**src/rtl/alu_cmd_sequencer.sv**
```systemverilog
// alu_cmd_sequencer: byte-serial command/operand sequencer feeding an external 8-bit ALU and capturing its result
module alu_cmd_sequencer #(
  parameter int EXEC_CYCLES = 1
) (
  input  logic       clk,
  input  logic       rst,
  input  logic [7:0] in_data,
  input  logic       in_valid,
  output logic       in_ready,
  output logic       out_valid,
  input  logic       out_ready,
  output logic [7:0] out_y,
  output logic [3:0] out_flags,
  output logic [7:0] alu_a,
  output logic [7:0] alu_b,
  output logic [2:0] alu_op,
  output logic       alu_sh_sel,
  input  logic [7:0] alu_y,
  input  logic       alu_c,
  input  logic       alu_z,
  input  logic       alu_n,
  input  logic       alu_v,
  output logic       busy
);
  typedef enum logic [2:0] {CMD, GET_A, GET_B, EXEC, RESP} state_t;
  state_t state, state_nx;
  logic [3:0] cnt;
  logic [7:0] last_y;
  logic xfer;
  assign in_ready  = state == CMD || state == GET_A || state == GET_B;
  assign out_valid = state == RESP;
  assign busy      = state != CMD;
  assign xfer      = in_valid && in_ready;
  always_comb begin
    state_nx = state;
    case (state)
      CMD:     state_nx = xfer ? (in_data[4] ? GET_B : GET_A) : CMD;
      GET_A:   state_nx = xfer ? GET_B : GET_A;
      GET_B:   state_nx = xfer ? EXEC : GET_B;
      EXEC:    state_nx = cnt == 4'd0 ? RESP : EXEC;
      RESP:    state_nx = out_ready ? CMD : RESP;
      default: state_nx = CMD;
    endcase
  end
  always_ff @(posedge clk or posedge rst) begin
    if (rst) begin
      state      <= CMD;
      cnt        <= '0;
      last_y     <= '0;
      out_y      <= '0;
      out_flags  <= '0;
      alu_a      <= '0;
      alu_b      <= '0;
      alu_op     <= '0;
      alu_sh_sel <= 1'b0;
    end else begin
      state <= state_nx;
      if (state == CMD && xfer) begin
        alu_op     <= in_data[2:0];
        alu_sh_sel <= in_data[3];
        if (in_data[4]) alu_a <= last_y;
      end
      if (state == GET_A && xfer) alu_a <= in_data;
      if (state == GET_B && xfer) begin
        alu_b <= in_data;
        cnt   <= 4'(EXEC_CYCLES - 1);
      end
      if (state == EXEC) begin
        cnt <= cnt - 4'd1;
        if (cnt == 4'd0) begin
          out_y     <= alu_y;
          out_flags <= {alu_c, alu_z, alu_n, alu_v};
          last_y    <= alu_y;
        end
      end
    end
  end
endmodule

```
**config.mk**
```make
export PLATFORM = asap7
export DESIGN_NAME = alu_cmd_sequencer
export DESIGN_NICKNAME = d
export VERILOG_FILES = /design/src/rtl/alu_cmd_sequencer.sv
export SDC_FILE = /design/constraint.sdc
export NUM_CORES = 1
export LEC_CHECK = 0
export BUFFER_PORTS_ARGS = -buffer_cell BUFx4_ASAP7_75t_R
export CELL_PAD_IN_SITES_DETAIL_PLACEMENT = 0
export CELL_PAD_IN_SITES_GLOBAL_PLACEMENT = 1
export CORE_ASPECT_RATIO = 0.75
export CORE_MARGIN = 2
export CORE_UTILIZATION = 40
export CORNER = TC
export CTS_CLUSTER_DIAMETER = 8
export CTS_CLUSTER_SIZE = 40
export DETAILED_ROUTE_END_ITERATION = 8
export PLACE_DENSITY_LB_ADDON = 0.1
export SYNTH_ARGS = -nofsm -noshare
export SYNTH_HDL_FRONTEND = slang
export SYNTH_SLANG_ARGS = --single-unit
```
**constraint.sdc**
```tcl
# times in ps, capacitances in fF
create_clock -name clk -period 340 [get_ports clk]
set_input_delay 0 -clock clk [delete_from_list [all_inputs] [get_ports clk]]
set_output_delay 0 -clock clk [all_outputs]
set_load 10 [all_outputs]
```
**asap7_excerpts/config.mk**
```make
# From asap7/config.mk (excerpt)
# A value set with ?= is a default, which the design's own settings replace.
export DONT_USE_CELLS          = *x1p*_ASAP7* *xp*_ASAP7*
export DONT_USE_CELLS          += SDF* ICG*
export PLACE_DENSITY ?= 0.60
export MIN_ROUTING_LAYER       ?= M2
export MIN_CLK_ROUTING_LAYER   ?= M4
export MAX_ROUTING_LAYER       ?= M7
```
**asap7_excerpts/tech.lef**
```lef
# From asap7/lef/asap7_tech_1x_201209.lef (excerpt)
LAYER M1
  TYPE ROUTING ;
  DIRECTION VERTICAL ;
  PITCH 0.036 ;
  WIDTH 0.018 ;
END M1
LAYER M2
  TYPE ROUTING ;
  DIRECTION HORIZONTAL ;
  WIDTH 0.018 ;
  PITCH 0.045 0.036 ;
END M2
LAYER M3
  TYPE ROUTING ;
  DIRECTION VERTICAL ;
  PITCH 0.036 ;
  WIDTH 0.018 ;
END M3
LAYER M4
  TYPE ROUTING ;
  DIRECTION HORIZONTAL ;
  PITCH 0.048 ;
  WIDTH 0.024 ;
END M4
LAYER M5
  TYPE ROUTING ;
  DIRECTION VERTICAL ;
  PITCH 0.048 ;
  WIDTH 0.024 ;
END M5
LAYER M6
  TYPE ROUTING ;
  DIRECTION HORIZONTAL ;
  PITCH 0.064 ;
  WIDTH 0.032 ;
END M6
LAYER M7
  TYPE ROUTING ;
  DIRECTION VERTICAL ;
  PITCH 0.064 ;
  WIDTH 0.032 ;
  TYPE ROUTING ;
  DIRECTION VERTICAL ;
END M7
# From asap7/lef/asap7sc7p5t_28_R_1x_220121a.lef (excerpt)
SITE asap7sc7p5t
  CLASS CORE ;
  SIZE 0.054 BY 0.270 ;
END asap7sc7p5t
```
**asap7_excerpts/setRC.tcl**
```tcl
# From asap7/setRC.tcl (excerpt)
# kohm/um and fF/um, for estimates until the routed wires are extracted.
set_layer_rc -layer M2 -resistance 4.62311E-02 -capacitance 1.84542E-01
set_layer_rc -layer M3 -resistance 3.63251E-02 -capacitance 1.53955E-01
set_layer_rc -layer M4 -resistance 2.03083E-02 -capacitance 1.89434E-01
set_layer_rc -layer M5 -resistance 1.93005E-02 -capacitance 1.71593E-01
set_layer_rc -layer M6 -resistance 1.18619E-02 -capacitance 1.76146E-01
set_layer_rc -layer M7 -resistance 1.25311E-02 -capacitance 1.47030E-01
set_wire_rc -signal -resistance 3.23151E-02 -capacitance 1.73323E-01
set_wire_rc -clock -resistance 5.13971E-02 -capacitance 1.44549E-01
```
**asap7_excerpts/cells.lib**
```liberty
/* Parts of the Liberty data used for synthesis and timing (excerpt, values as in the source).
   Cells: for some kinds of gate, the type with the most instances after synthesis (run 1). Some
   cells of the worst setup path after synthesis (run 1) are included. Delay tables are given for
   some arcs of that path, cut to the rows and columns near its slews and loads. Of an arc's
   conditions, only those that set its delay on the path are kept. All files have the units and
   conditions of the first. Everything else is left out. */
/* asap7/lib/NLDM/asap7sc7p5t_INVBUF_RVT_TT_nldm_220122.lib.gz */
library (asap7sc7p5t_INVBUF_RVT_TT_nldm_211120) {
  delay_model : table_lookup;
  capacitive_load_unit (1,ff);
  leakage_power_unit : "1pW";
  time_unit : "1ps";
  voltage_unit : "1V";
  nom_temperature : 25;
  nom_voltage : 0.7;
  operating_conditions (PVT_0P7V_25C) {
    process : 1;
    temperature : 25;
    voltage : 0.7;
  }
  lu_table_template (delay_template_7x7_x1) {
    variable_1 : input_net_transition;
    variable_2 : total_output_net_capacitance;
  }
  cell (BUFx2_ASAP7_75t_R) {
    area : 0.0729;
    pin (Y) {
      direction : output;
      function : "A";
      timing () {
        related_pin : "A";
        timing_sense : positive_unate;
        timing_type : combinational;
        cell_rise (delay_template_7x7_x1) {
          index_1 ("10, 20, 40");
          index_2 ("2.88, 5.76, 11.52");
          values ( \
            "22.2233, 28.3809, 39.8884", \
            "25.515, 31.5351, 43.0399", \
            "31.04, 37.1229, 48.6769" \
          );
        }
      }
    }
    pin (A) {
      direction : input;
      capacitance : 0.534279;
    }
  }
  cell (INVx1_ASAP7_75t_R) {
    area : 0.04374;
    leakage_power () {
      value : 51.1588;
    }
    pin (Y) {
      direction : output;
      function : "!A";
    }
    pin (A) {
      direction : input;
      capacitance : 0.619928;
    }
  }
}
/* asap7/lib/NLDM/asap7sc7p5t_OA_RVT_TT_nldm_211120.lib.gz */
library (asap7sc7p5t_OA_RVT_TT_nldm_211120) {
  lu_table_template (delay_template_7x7_x1) {
    variable_1 : input_net_transition;
    variable_2 : total_output_net_capacitance;
  }
  cell (OA21x2_ASAP7_75t_R) {
    area : 0.10206;
    leakage_power () {
      value : 177.822;
    }
    pin (Y) {
      direction : output;
      function : "(A1 * B) + (A2 * B)";
      timing () {
        related_pin : "B";
        timing_sense : positive_unate;
        timing_type : combinational;
        when : "(A1 * !A2)";
        cell_rise (delay_template_7x7_x1) {
          index_1 ("5, 10");
          index_2 ("1.44, 2.88");
          values ( \
            "21.7928, 25.4705", \
            "22.9436, 26.6196" \
          );
        }
      }
    }
    pin (A1) {
      direction : input;
      capacitance : 0.554684;
    }
    pin (A2) {
      direction : input;
      capacitance : 0.584891;
    }
    pin (B) {
      direction : input;
      capacitance : 0.572654;
    }
  }
}
/* asap7/lib/NLDM/asap7sc7p5t_SEQ_RVT_TT_nldm_220123.lib */
library (asap7sc7p5t_SEQ_RVT_TT_nldm_220123) {
  lu_table_template (delay_template_7x7) {
    variable_1 : input_net_transition;
    variable_2 : total_output_net_capacitance;
  }
  cell (DFFASRHQNx1_ASAP7_75t_R) {
    area : 0.37908;
    leakage_power () {
      value : 288.555;
    }
    pin (QN) {
      direction : output;
      function : "IQN";
      timing () {
        related_pin : "CLK";
        timing_sense : non_unate;
        timing_type : rising_edge;
        cell_fall (delay_template_7x7) {
          index_1 ("5, 10");
          index_2 ("1.44, 2.88, 5.76, 11.52");
          values ( \
            "58.133, 67.2161, 80.6453, 102.26", \
            "59.8579, 68.9454, 82.3745, 103.994" \
          );
        }
      }
    }
    pin (CLK) {
      direction : input;
      capacitance : 0.462899;
    }
    pin (D) {
      direction : input;
      capacitance : 0.561679;
    }
    pin (RESETN) {
      direction : input;
      capacitance : 0.73979;
    }
    pin (SETN) {
      direction : input;
      capacitance : 1.07945;
    }
    ff (IQN,IQNN) {
      clear : "!SETN";
      clocked_on : "CLK";
      next_state : "!D";
      preset : "!RESETN";
    }
  }
}
/* asap7/lib/NLDM/asap7sc7p5t_SIMPLE_RVT_TT_nldm_211120.lib.gz */
library (asap7sc7p5t_SIMPLE_RVT_TT_nldm_211120) {
  lu_table_template (delay_template_7x7_x1) {
    variable_1 : input_net_transition;
    variable_2 : total_output_net_capacitance;
  }
  cell (OR2x2_ASAP7_75t_R) {
    area : 0.08748;
    pin (Y) {
      direction : output;
      function : "(A) + (B)";
      timing () {
        related_pin : "B";
        timing_sense : positive_unate;
        timing_type : combinational;
        cell_rise (delay_template_7x7_x1) {
          index_1 ("20, 40, 80");
          index_2 ("1.44, 2.88");
          values ( \
            "22.9323, 26.2979", \
            "28.5069, 31.9444", \
            "36.1369, 39.7059" \
          );
        }
      }
    }
    pin (A) {
      direction : input;
      capacitance : 0.506717;
    }
    pin (B) {
      direction : input;
      capacitance : 0.520764;
    }
  }
}
```
; ---- The excerpt's cells in the synthesized netlist (run 1)
[synth_cell_usage]
columns = cell_type, n, area_um2
row1 = DFFASRHQNx1, 39, 14.784
row2 = INVx1, 37, 1.618
row3 = OA21x2, 34, 3.470
row4 = OR2x2, 14, 1.225
row5 = BUFx2, 5, 0.364
row6 = other types (23), 76, 7.509
row7 = total, 205, 28.970

; ---- Cell delays on the worst setup path before layout (run 1)
; OpenSTA, ideal clock, no wires.
[synth_launch]
path_type = register to register
launch_clk_at_ps = 0.0
[synth_arcs]
columns = cell_type, pins, edges, input_transition_ps, fanout, output_load_fF, cell_delay_ps
row1 = DFFASRHQNx1, CLK->QN, rise->fall, 0.0, 4, 3.45, 68.2
row2 = BUFx2, A->Y, fall->fall, 41.8, 10, 6.61, 40.6
row3 = NAND3x1, A->Y, fall->rise, 27.0, 3, 1.58, 20.8
row4 = BUFx2, A->Y, rise->rise, 29.4, 10, 5.21, 33.0
row5 = OR2x2, B->Y, rise->rise, 26.9, 1, 0.57, 22.8
row6 = OA21x2, B->Y, rise->rise, 7.8, 1, 0.56, 20.2
[synth_path_end]
arrival_ps = 205.5
required_ps = 319.8
path_slack_ps = 114.3

==> reports/results.env, run 1 <==
STATUS='finished clean'
ROUTED_WL_UM=668
MAXCAPVIOLCOUNT=0
PERIOD_MINUS_SLACK_PS=272.3
DRC=0
GLOBALROUTEOVERFLOWTOTAL=0
ROOT_BUFFER='BUFx2'
HIGHEST-SIGNAL-LAYER='M5'
PLACED_CELL_AREA_UM2=37.24
SYNTHESIS.INSTANCES=205
DIE_HEIGHT_UM=11.37
CTS_MAX_PATH_BUFS=2
FINALWEIGHTEDCONGESTION=0.5258
GROUTE.USAGE.OVERALL_PCT=5.207
YOSYSTOPAREACELL='DFFASRHQNx1'
DRT_PRE_ANTENNA_ITERS=2
TIMING_WORST_SETUP_PATH_TYPE='reg2reg'
WORST_SLEW_MARGIN_REL_PCT=54.27
CLK_LATENCY_PS=55
TNS_PS=0
HALF_PERIMETER_WIRE_LENGTH_AFTER_PLACEMENT_UM=486.9
CLOCK-SINKS=39
NUM_IO_PINS=59
FINAL_MAX_SLEW_VIOL_COUNT=0
ASYNC_RESET_FF_SHARE_PCT=100.0
ANTENNADIODECOUNT=0
SYNTHTOPCELLSBYAREA='DFFASRHQNx1 (51%), OA21x2 (12%), INVx1 (5.6%), OR2x2 (4.2%), NAND2x1 (3.9%)'
POSTCTSRESIZEDCELLS=0
SYNTH_MOST_COMMON_CELL='DFFASRHQNx1'
CLKSLEWWORSTSETUPHOLDPATHS_PS=36
SKEW_PS=5.856
CTS_MADE_BUFFERS=5
POWER_DENSITY_mW_PER_MM2=23640
DRT_ITER0_MARKERS=60
SYNTH_AREA_PER_CELL_UM2=0.1413
DRIVE_GT1_SHARE_PCT=49.42
M2_LENGTH_UM=250
FINISH.INSTANCE_AREA_UM2=40.96
AREAGROWTHSYNTHTOFINISH_PCT=41.37
CRIT_PATH_END_KIND='register'
CRITICAL-PATH-SLOWEST-CELL='DFFASRHQNx1'
VIAS_IN_THE_FIRST_GLOBAL_ROUTE=2145
POST_DRT_WL_PER_CELL_UM=1.695
ROUTE.M4.WL_UM=61
VIAS_PER_CELL=5.756
FLOORPLAN.CORE_AREA_UM2=68.61
SYNTHESIS.YOSYS.WARNINGS=1
IR_WORST_VDD_mV=6.323
CRITICAL_R2R_LAUNCH='state[1]'
POST-ROUTE-PERIOD-UTIL_PCT=80.09
SYNTH_FF_TYPE='DFFASRHQNx1'
WORST-PATH-MAX-FANOUT=12
WL_M3_UM=314
FINISH.UTILIZATION_PCT=59.69
FF_LATCH_COUNT_SYNTH=39
DIEWIDTH_UM=13.83
HTREE_LEVELS=2
GRT_PASS1_WL_UM=1052
FINALNETCOUNT=365
HP-CLASS='in2async'
CP.REQUIRED_PS=377
SYNTH.LIB_CELLS_USED.DISTINCT=28
FLOORPLAN.INITIALDENSITY_PCT=42.22
CRITPATHMAXSTAGEDELAY_PS=98
CP_CELL_SEQUENCE='NOR2x1 > NAND3x1 > OR2x2 > OA21x2'
FIN_TOTAL_PWR_mW=0.9682
MAXCLOCKFREQUENCY_MHz=3672
TOTAL_LEAKAGE_POWER_nW=30.08
FULL_DIE_AREA_UM2=157.2
RSZ0062_AT_GRT='false'
CRITPATHARRIVALTIME_PS=309
ROUTED-VIA-COUNT=2268
WORSTSETUPSTARTPOINT='state[1]'
STD_CELL_ROWS=26
CRIT_PATH_START_KIND='register'
GRT_START_MAX_NET_PINS=40
FINALHOLDVIOLCOUNT=0
NETLIST_TOP_CELLS_COUNT='DFFASRHQNx1 (39), INVx1 (37), OA21x2 (34)'
CTS_TREE='done'
TIMING.HOLD.WS_PS=0.5320
SYNTH_LARGEST_TYPE_AREA_FRACTION_PCT=51.03
SYNTH_SEQUENTIAL_AREA_RATIO_PCT=51.03
FINALSETUPVIOLATIONS=0
PORT_BUFFERS=58
TIGHTEST_SLEW_PS=146.3
SYNTH_AREA_UM2=28.97
DRT.ANTENNA.VIOLATING_NETS=0
==> metal layers <==
metal / track usage (%) / vias to the layer above
M7: 0 / -
M6: 0 / 0
M5: 2.212 / 0
M4: 2.228 / 40
M3: 10.36 / 142
M2: 10.63 / 1201
M1: - / 885
==> worst max-delay path, delay by kind of cell, from the launching register on <==
kind             cells  cell delay, ps
AO/OA/AOI/OAI        1              22
flip-flops           1              98
AND/OR/NAND/NOR      3             134
==> kinds of logic (layout without fill, tap and decap cells) <==
kind of cell,Yosys count,in the layout,share of synthesized area [%]
compound gates,50,50,17.92
other cells,1,39,0.1510
buf+inv,51,150,10.22
xor+xnor,1,1,0.5536
flops,39,39,51.03
simple gates,63,63,20.13
==> worst paths after layout <==
check                      slack [ps]           end  cells past startpoint
min in group clk                    2      out_y[5]                      4
max in group asynchronous         301      alu_a[4]                      4
min reg2reg                        68      alu_b[3]                      2
max reg2reg                        68  out_flags[2]                      4
min                               0.5  out_flags[3]                      4
max                                68  out_flags[2]                      4
==> stage by stage <==
stage	worst slack [ps]	std cells
3_3_place_gp	78.07	345
6_report	67.68	394
3_5_place_dp	77.02	345
4_1_cts	70.02	389
2_1_floorplan	114.3	243
5_1_grt	61.32	394
==> area by class of cell <==
| class | count | area [µm²] |
|---|---|---|
| tie cells | 39 | 1.706 |
| clock buffers | 7 | 0.6415 |
| fillers | 408 | 27.66 |
| repair buffers | 103 | 9.258 |
| flip-flops and latches | 39 | 14.78 |
| inverters | 39 | 1.779 |
| multi-input cells | 114 | 11.18 |
| well taps | 52 | 1.516 |
| clock inverters | 1 | 0.08748 |
==> state kept, by name, indices dropped and copies added, names as in the netlist <==
name,cells
alu_sh_sel,1
alu_op,3
out_flags,4
state,3
out_y,8
alu_a,8
cnt,4
alu_b,8
==> timing repair <==
item | CTS | global route
setup buffers | 0 | 0
endpoints found under the hold margin | 65 | 5
hold buffers | 36 | 5
==> cells in the final DEF, fill, tap and decap left out, drive strengths merged, types with 2 or more instances in the layout <==
master and count:
INV 40, OA211 2, AND3 4, AOI211 2, OR2 14, OR3 6, AO21 10, TIEHI 39
AND2 2, OA21 34, NOR2 10, OR4 7, BUF 110, AND4 4, NAND2 14, DFFASRHQN 39
==> power breakdown <==
group,internal (mW),switching (mW),total [mW]
combinational,0.243,0.374,0.617
clock,0.0316,0.0471,0.0786
sequential,0.228,0.0445,0.273
total,0.503,0.466,0.968
(Power assumes the default switching activity.)
==> inputs of run 2 (changes only) <==
clock period = 277 ps   (was 340 ps; I/O delays follow)
==> run 2 against run 1 <==
  * Global-route usage down 0.084 points
  * Sequential share of layout area about the same
  * Fmax up 3.0%
  * Largest cell class unchanged
  * Worst hold slack better by 3.0 ps
  * Sequential cell count unchanged
  * Via count down 3.2%
  * Routed wire length down 3.4%
  * Non-clock buffer count down 1
  * Clock skew down 1.8 ps
  * Setup slack worse by 55 ps
  * Final area about the same
  * Largest power group unchanged
  * Die area unchanged
==> reports/results.env, run 2 (synthesis gave the netlist of run 1 again) <==
STATUS='finished clean'  # unchanged
TIGHTEST_SLEW_PS=130.5  # was 146.3 ps
FILL_CELLS=402  # was 408
CRITICAL-PATH-SLOWEST-CELL='DFFASRHQNx1'  # unchanged
VIAS_PER_CELL=5.585  # was 5.756
VIAS_IN_THE_FIRST_GLOBAL_ROUTE=2121  # was 2145
MAXCLOCKFREQUENCY_MHz=3783  # was 3672 MHz
PERIOD_MINUS_SLACK_PS=264.4  # was 272.3 ps
CLKSLEWWORSTSETUPHOLDPATHS_PS=33  # was 36 ps
M2_LENGTH_UM=253  # was 250 µm
DIE_HEIGHT_UM=11.37  # unchanged
CLOCK-SINKS=39  # unchanged
POWER_DENSITY_mW_PER_MM2=29130  # was 23640 mW/mm²
PWR-SHARE-COMB_PCT=64.0  # was 63.7%
POWER.CLOCK.FRACTION_PCT=8.2  # was 8.1%
FINALNONFILLERCELLS=393  # was 394
FINALWEIGHTEDCONGESTION=0.5239  # was 0.5258
FINALSETUPVIOLATIONS=0  # unchanged
REG_TOP3='alu_a (8), alu_b (8), out_y (8)'  # unchanged
GRT_PASS1_WL_UM=1047  # was 1052 µm
GROUTE.USAGE.OVERALL_PCT=5.123  # was 5.207%
TOTAL_SWITCHING_POWER_mW=0.5653  # was 0.4656 mW
AREAGROWTHSYNTHTOFINISH_PCT=41.47  # was 41.37%
DRT_ITER0_MARKERS=44  # was 60
HP-CLASS='in2async'  # unchanged
FINALNETCOUNT=364  # was 365
ROUTED_WL_UM=645  # was 668 µm
DIEWIDTH_UM=13.83  # unchanged
FINALHOLDVIOLCOUNT=0  # unchanged
FINAL_CELL_MIX='BUFx4 (58), BUFx2 (43), DFFASRHQNx1 (39), TIEHIx1 (39), INVx1 (37)'  # was BUFx4 (58), BUFx2 (47), DFFASRHQNx1 (39), TIEHIx1 (39), INVx1 (37)
FULL_DIE_AREA_UM2=157.2  # unchanged
FINAL_MAX_SLEW_VIOL_COUNT=0  # unchanged
HALF_PERIMETER_WIRE_LENGTH_AFTER_PLACEMENT_UM=484.1  # was 486.9 µm
ROOT_BUFFER='BUFx2'  # unchanged
CRIT-REG2REG-CAPTURE='out_flags[2]'  # unchanged
GRT_START_MAX_NET_PINS=40  # unchanged
NUM_IO_PINS=59  # unchanged
REG2REG_SLACK_PS=13  # was 68 ps
PORT_BUFFERS=58  # unchanged
POST-PLACE-WS_PS=18.97  # was 77.02 ps
CTS_MAX_PATH_BUFS=2  # unchanged
CP_CELL_SEQUENCE='NOR2x1 > NAND3x1 > OR2x2 > OA21x2'  # unchanged
LAYOUT_SETUP_WS_PS=12.65  # was 67.68 ps
WL_M3_UM=293  # was 314 µm
INTPOWER_mW=0.6287  # was 0.5026 mW
MOST_COMMON_CELL_AFTER_LAYOUT_FILL_AND_TAPS_ASIDE='BUFx4'  # unchanged
ANTENNADIODECOUNT=0  # unchanged
POST_DRT_WL_PER_CELL_UM=1.641  # was 1.695 µm
TNS_PS=0  # unchanged
CRIT_PATH_START_KIND='register'  # unchanged
MAXCAPVIOLCOUNT=0  # unchanged
REG2REG_DEPTH=4  # unchanged
DRT_PRE_ANTENNA_ITERS=3  # was 2
TIMING.HOLD.WS_PS=3.564  # was 0.5320 ps
CLK_LATENCY_PS=52  # was 55 ps
CTS_MADE_BUFFERS=5  # unchanged
CRIT_PATH_END_KIND='register'  # unchanged
CP.REQUIRED_PS=313  # was 377 ps
POST-ROUTE-PERIOD-UTIL_PCT=95.43  # was 80.09%
DRC=0  # unchanged
ROUTED-VIA-COUNT=2195  # was 2268
DP_CELLS=347  # was 345
CRITPATHARRIVALTIME_PS=300  # was 309 ps
CRITICAL_PATH.ENDPOINT='out_flags[2]'  # unchanged
TOTAL_LEAKAGE_POWER_nW=30.24  # was 30.08 nW
FLOORPLAN.CORE_AREA_UM2=68.61  # unchanged
ROUTE.M4.WL_UM=58  # was 61 µm
P_SW_SHARE_PCT=47.34  # was 48.09%
IR_WORST_VDD_mV=8.314  # was 6.323 mV
POWER_FRAC_SEQ_PCT=27.7  # was 28.2%
STD_CELL_ROWS=26  # unchanged
DRT.ANTENNA.VIOLATING_NETS=0  # unchanged
HTREE_LEVELS=2  # unchanged
SKEW_PS=4.060  # was 5.856 ps
CRITICAL_R2R_LAUNCH='state[1]'  # unchanged
RSZ0062_AT_GRT='false'  # unchanged
FLOORPLAN.INITIALDENSITY_PCT=42.22  # unchanged
POSTCTSRESIZEDCELLS=0  # unchanged
GLOBALROUTEOVERFLOWTOTAL=0  # unchanged
TIMING_WORST_SETUP_PATH_TYPE='reg2reg'  # unchanged
WORSTSETUPSTARTPOINT='state[1]'  # unchanged
DRIVE_GT1_SHARE_PCT=49.27  # was 49.42%
WORST_SLEW_MARGIN_REL_PCT=59.23  # was 54.27%
CRITPATHMAXSTAGEDELAY_PS=96  # was 98 ps
WORST-PATH-MAX-FANOUT=12  # unchanged
CTS_TREE='done'  # unchanged
run 2: cell types whose count changed in the layout (fill, tap and decap cells not counted):
cell / previous run / this run
INVx4: 2 / 1
BUFx3: 4 / 7
BUFx8: 0 / 2
BUFx10: 1 / 0
BUFx2: 47 / 43
run 2: cell type report:
class	instances	area, µm²	area share [%]
clock buffer	8	0.7873	1.921
inverter	39	1.779	4.340
multi-input combinational	114	11.18	27.29
sequential	39	14.78	36.07
tap	52	1.516	3.700
tie	39	1.706	4.162
timing repair buffer	102	9.229	22.52
run 2: critical path: cells and delay by family (launching register included):
family | cells | cell delay [ps]
AOI/OAI and AO/OA | 1 | 21
DFF | 1 | 96
and+or+nand+nor | 3 | 130
run 2: per-layer routing:
metal / vias up / track usage [%] / share of wire (%)
M1: 883 / - / -
M7: - / 0 / 0
M3: 123 / 9.925 / 45
M2: 1145 / 11.01 / 39
M6: 0 / 0 / 0
M5: 0 / 1.892 / 6.0
M4: 44 / 2.179 / 9.0
run 2: how the worst min path moves through the flow:
| stage | to | slack (ps) | depth (start not counted) |
|---|---|---|---|
| finish | out_flags[3] | 4 | 4 |
| global route | out_flags[1] | 0.3 | 4 |
| CTS | out_flags[0] | 1 | 4 |
| detailed placement | alu_b[7] | 36 | 2 |
| global placement | state[2] | 35 | 3 |
| floorplan | alu_b[1] | 11 | 1 |
run 2: through the flow:
step / utilization [%] / power [mW] / area [µm²]
6_report: 59.73 / 1.194 / 40.98
5_1_grt: 59.73 / 1.237 / 40.98
4_1_cts: 59.20 / 1.203 / 40.62
3_5_place_dp: 54.53 / 1.095 / 37.41
3_3_place_gp: 54.53 / 1.093 / 37.41
2_1_floorplan: - / 0.9389 / 30.63
run 2: power groups by stage:
stage	clock [mW]	combinational [mW]	sequential [mW]
2_1_floorplan	0	0.613	0.326
4_1_cts	0.101	0.770	0.332
3_3_place_gp	0	0.753	0.340
5_1_grt	0.104	0.796	0.336
3_5_place_dp	0	0.755	0.340
6_report	0.0983	0.764	0.331
run 2: what timing repair did:
item,CTS,global route
hold buffers,32,5
hold endpoints to repair,66,5
setup buffers,1,0
endpoints found under the setup margin,1,0
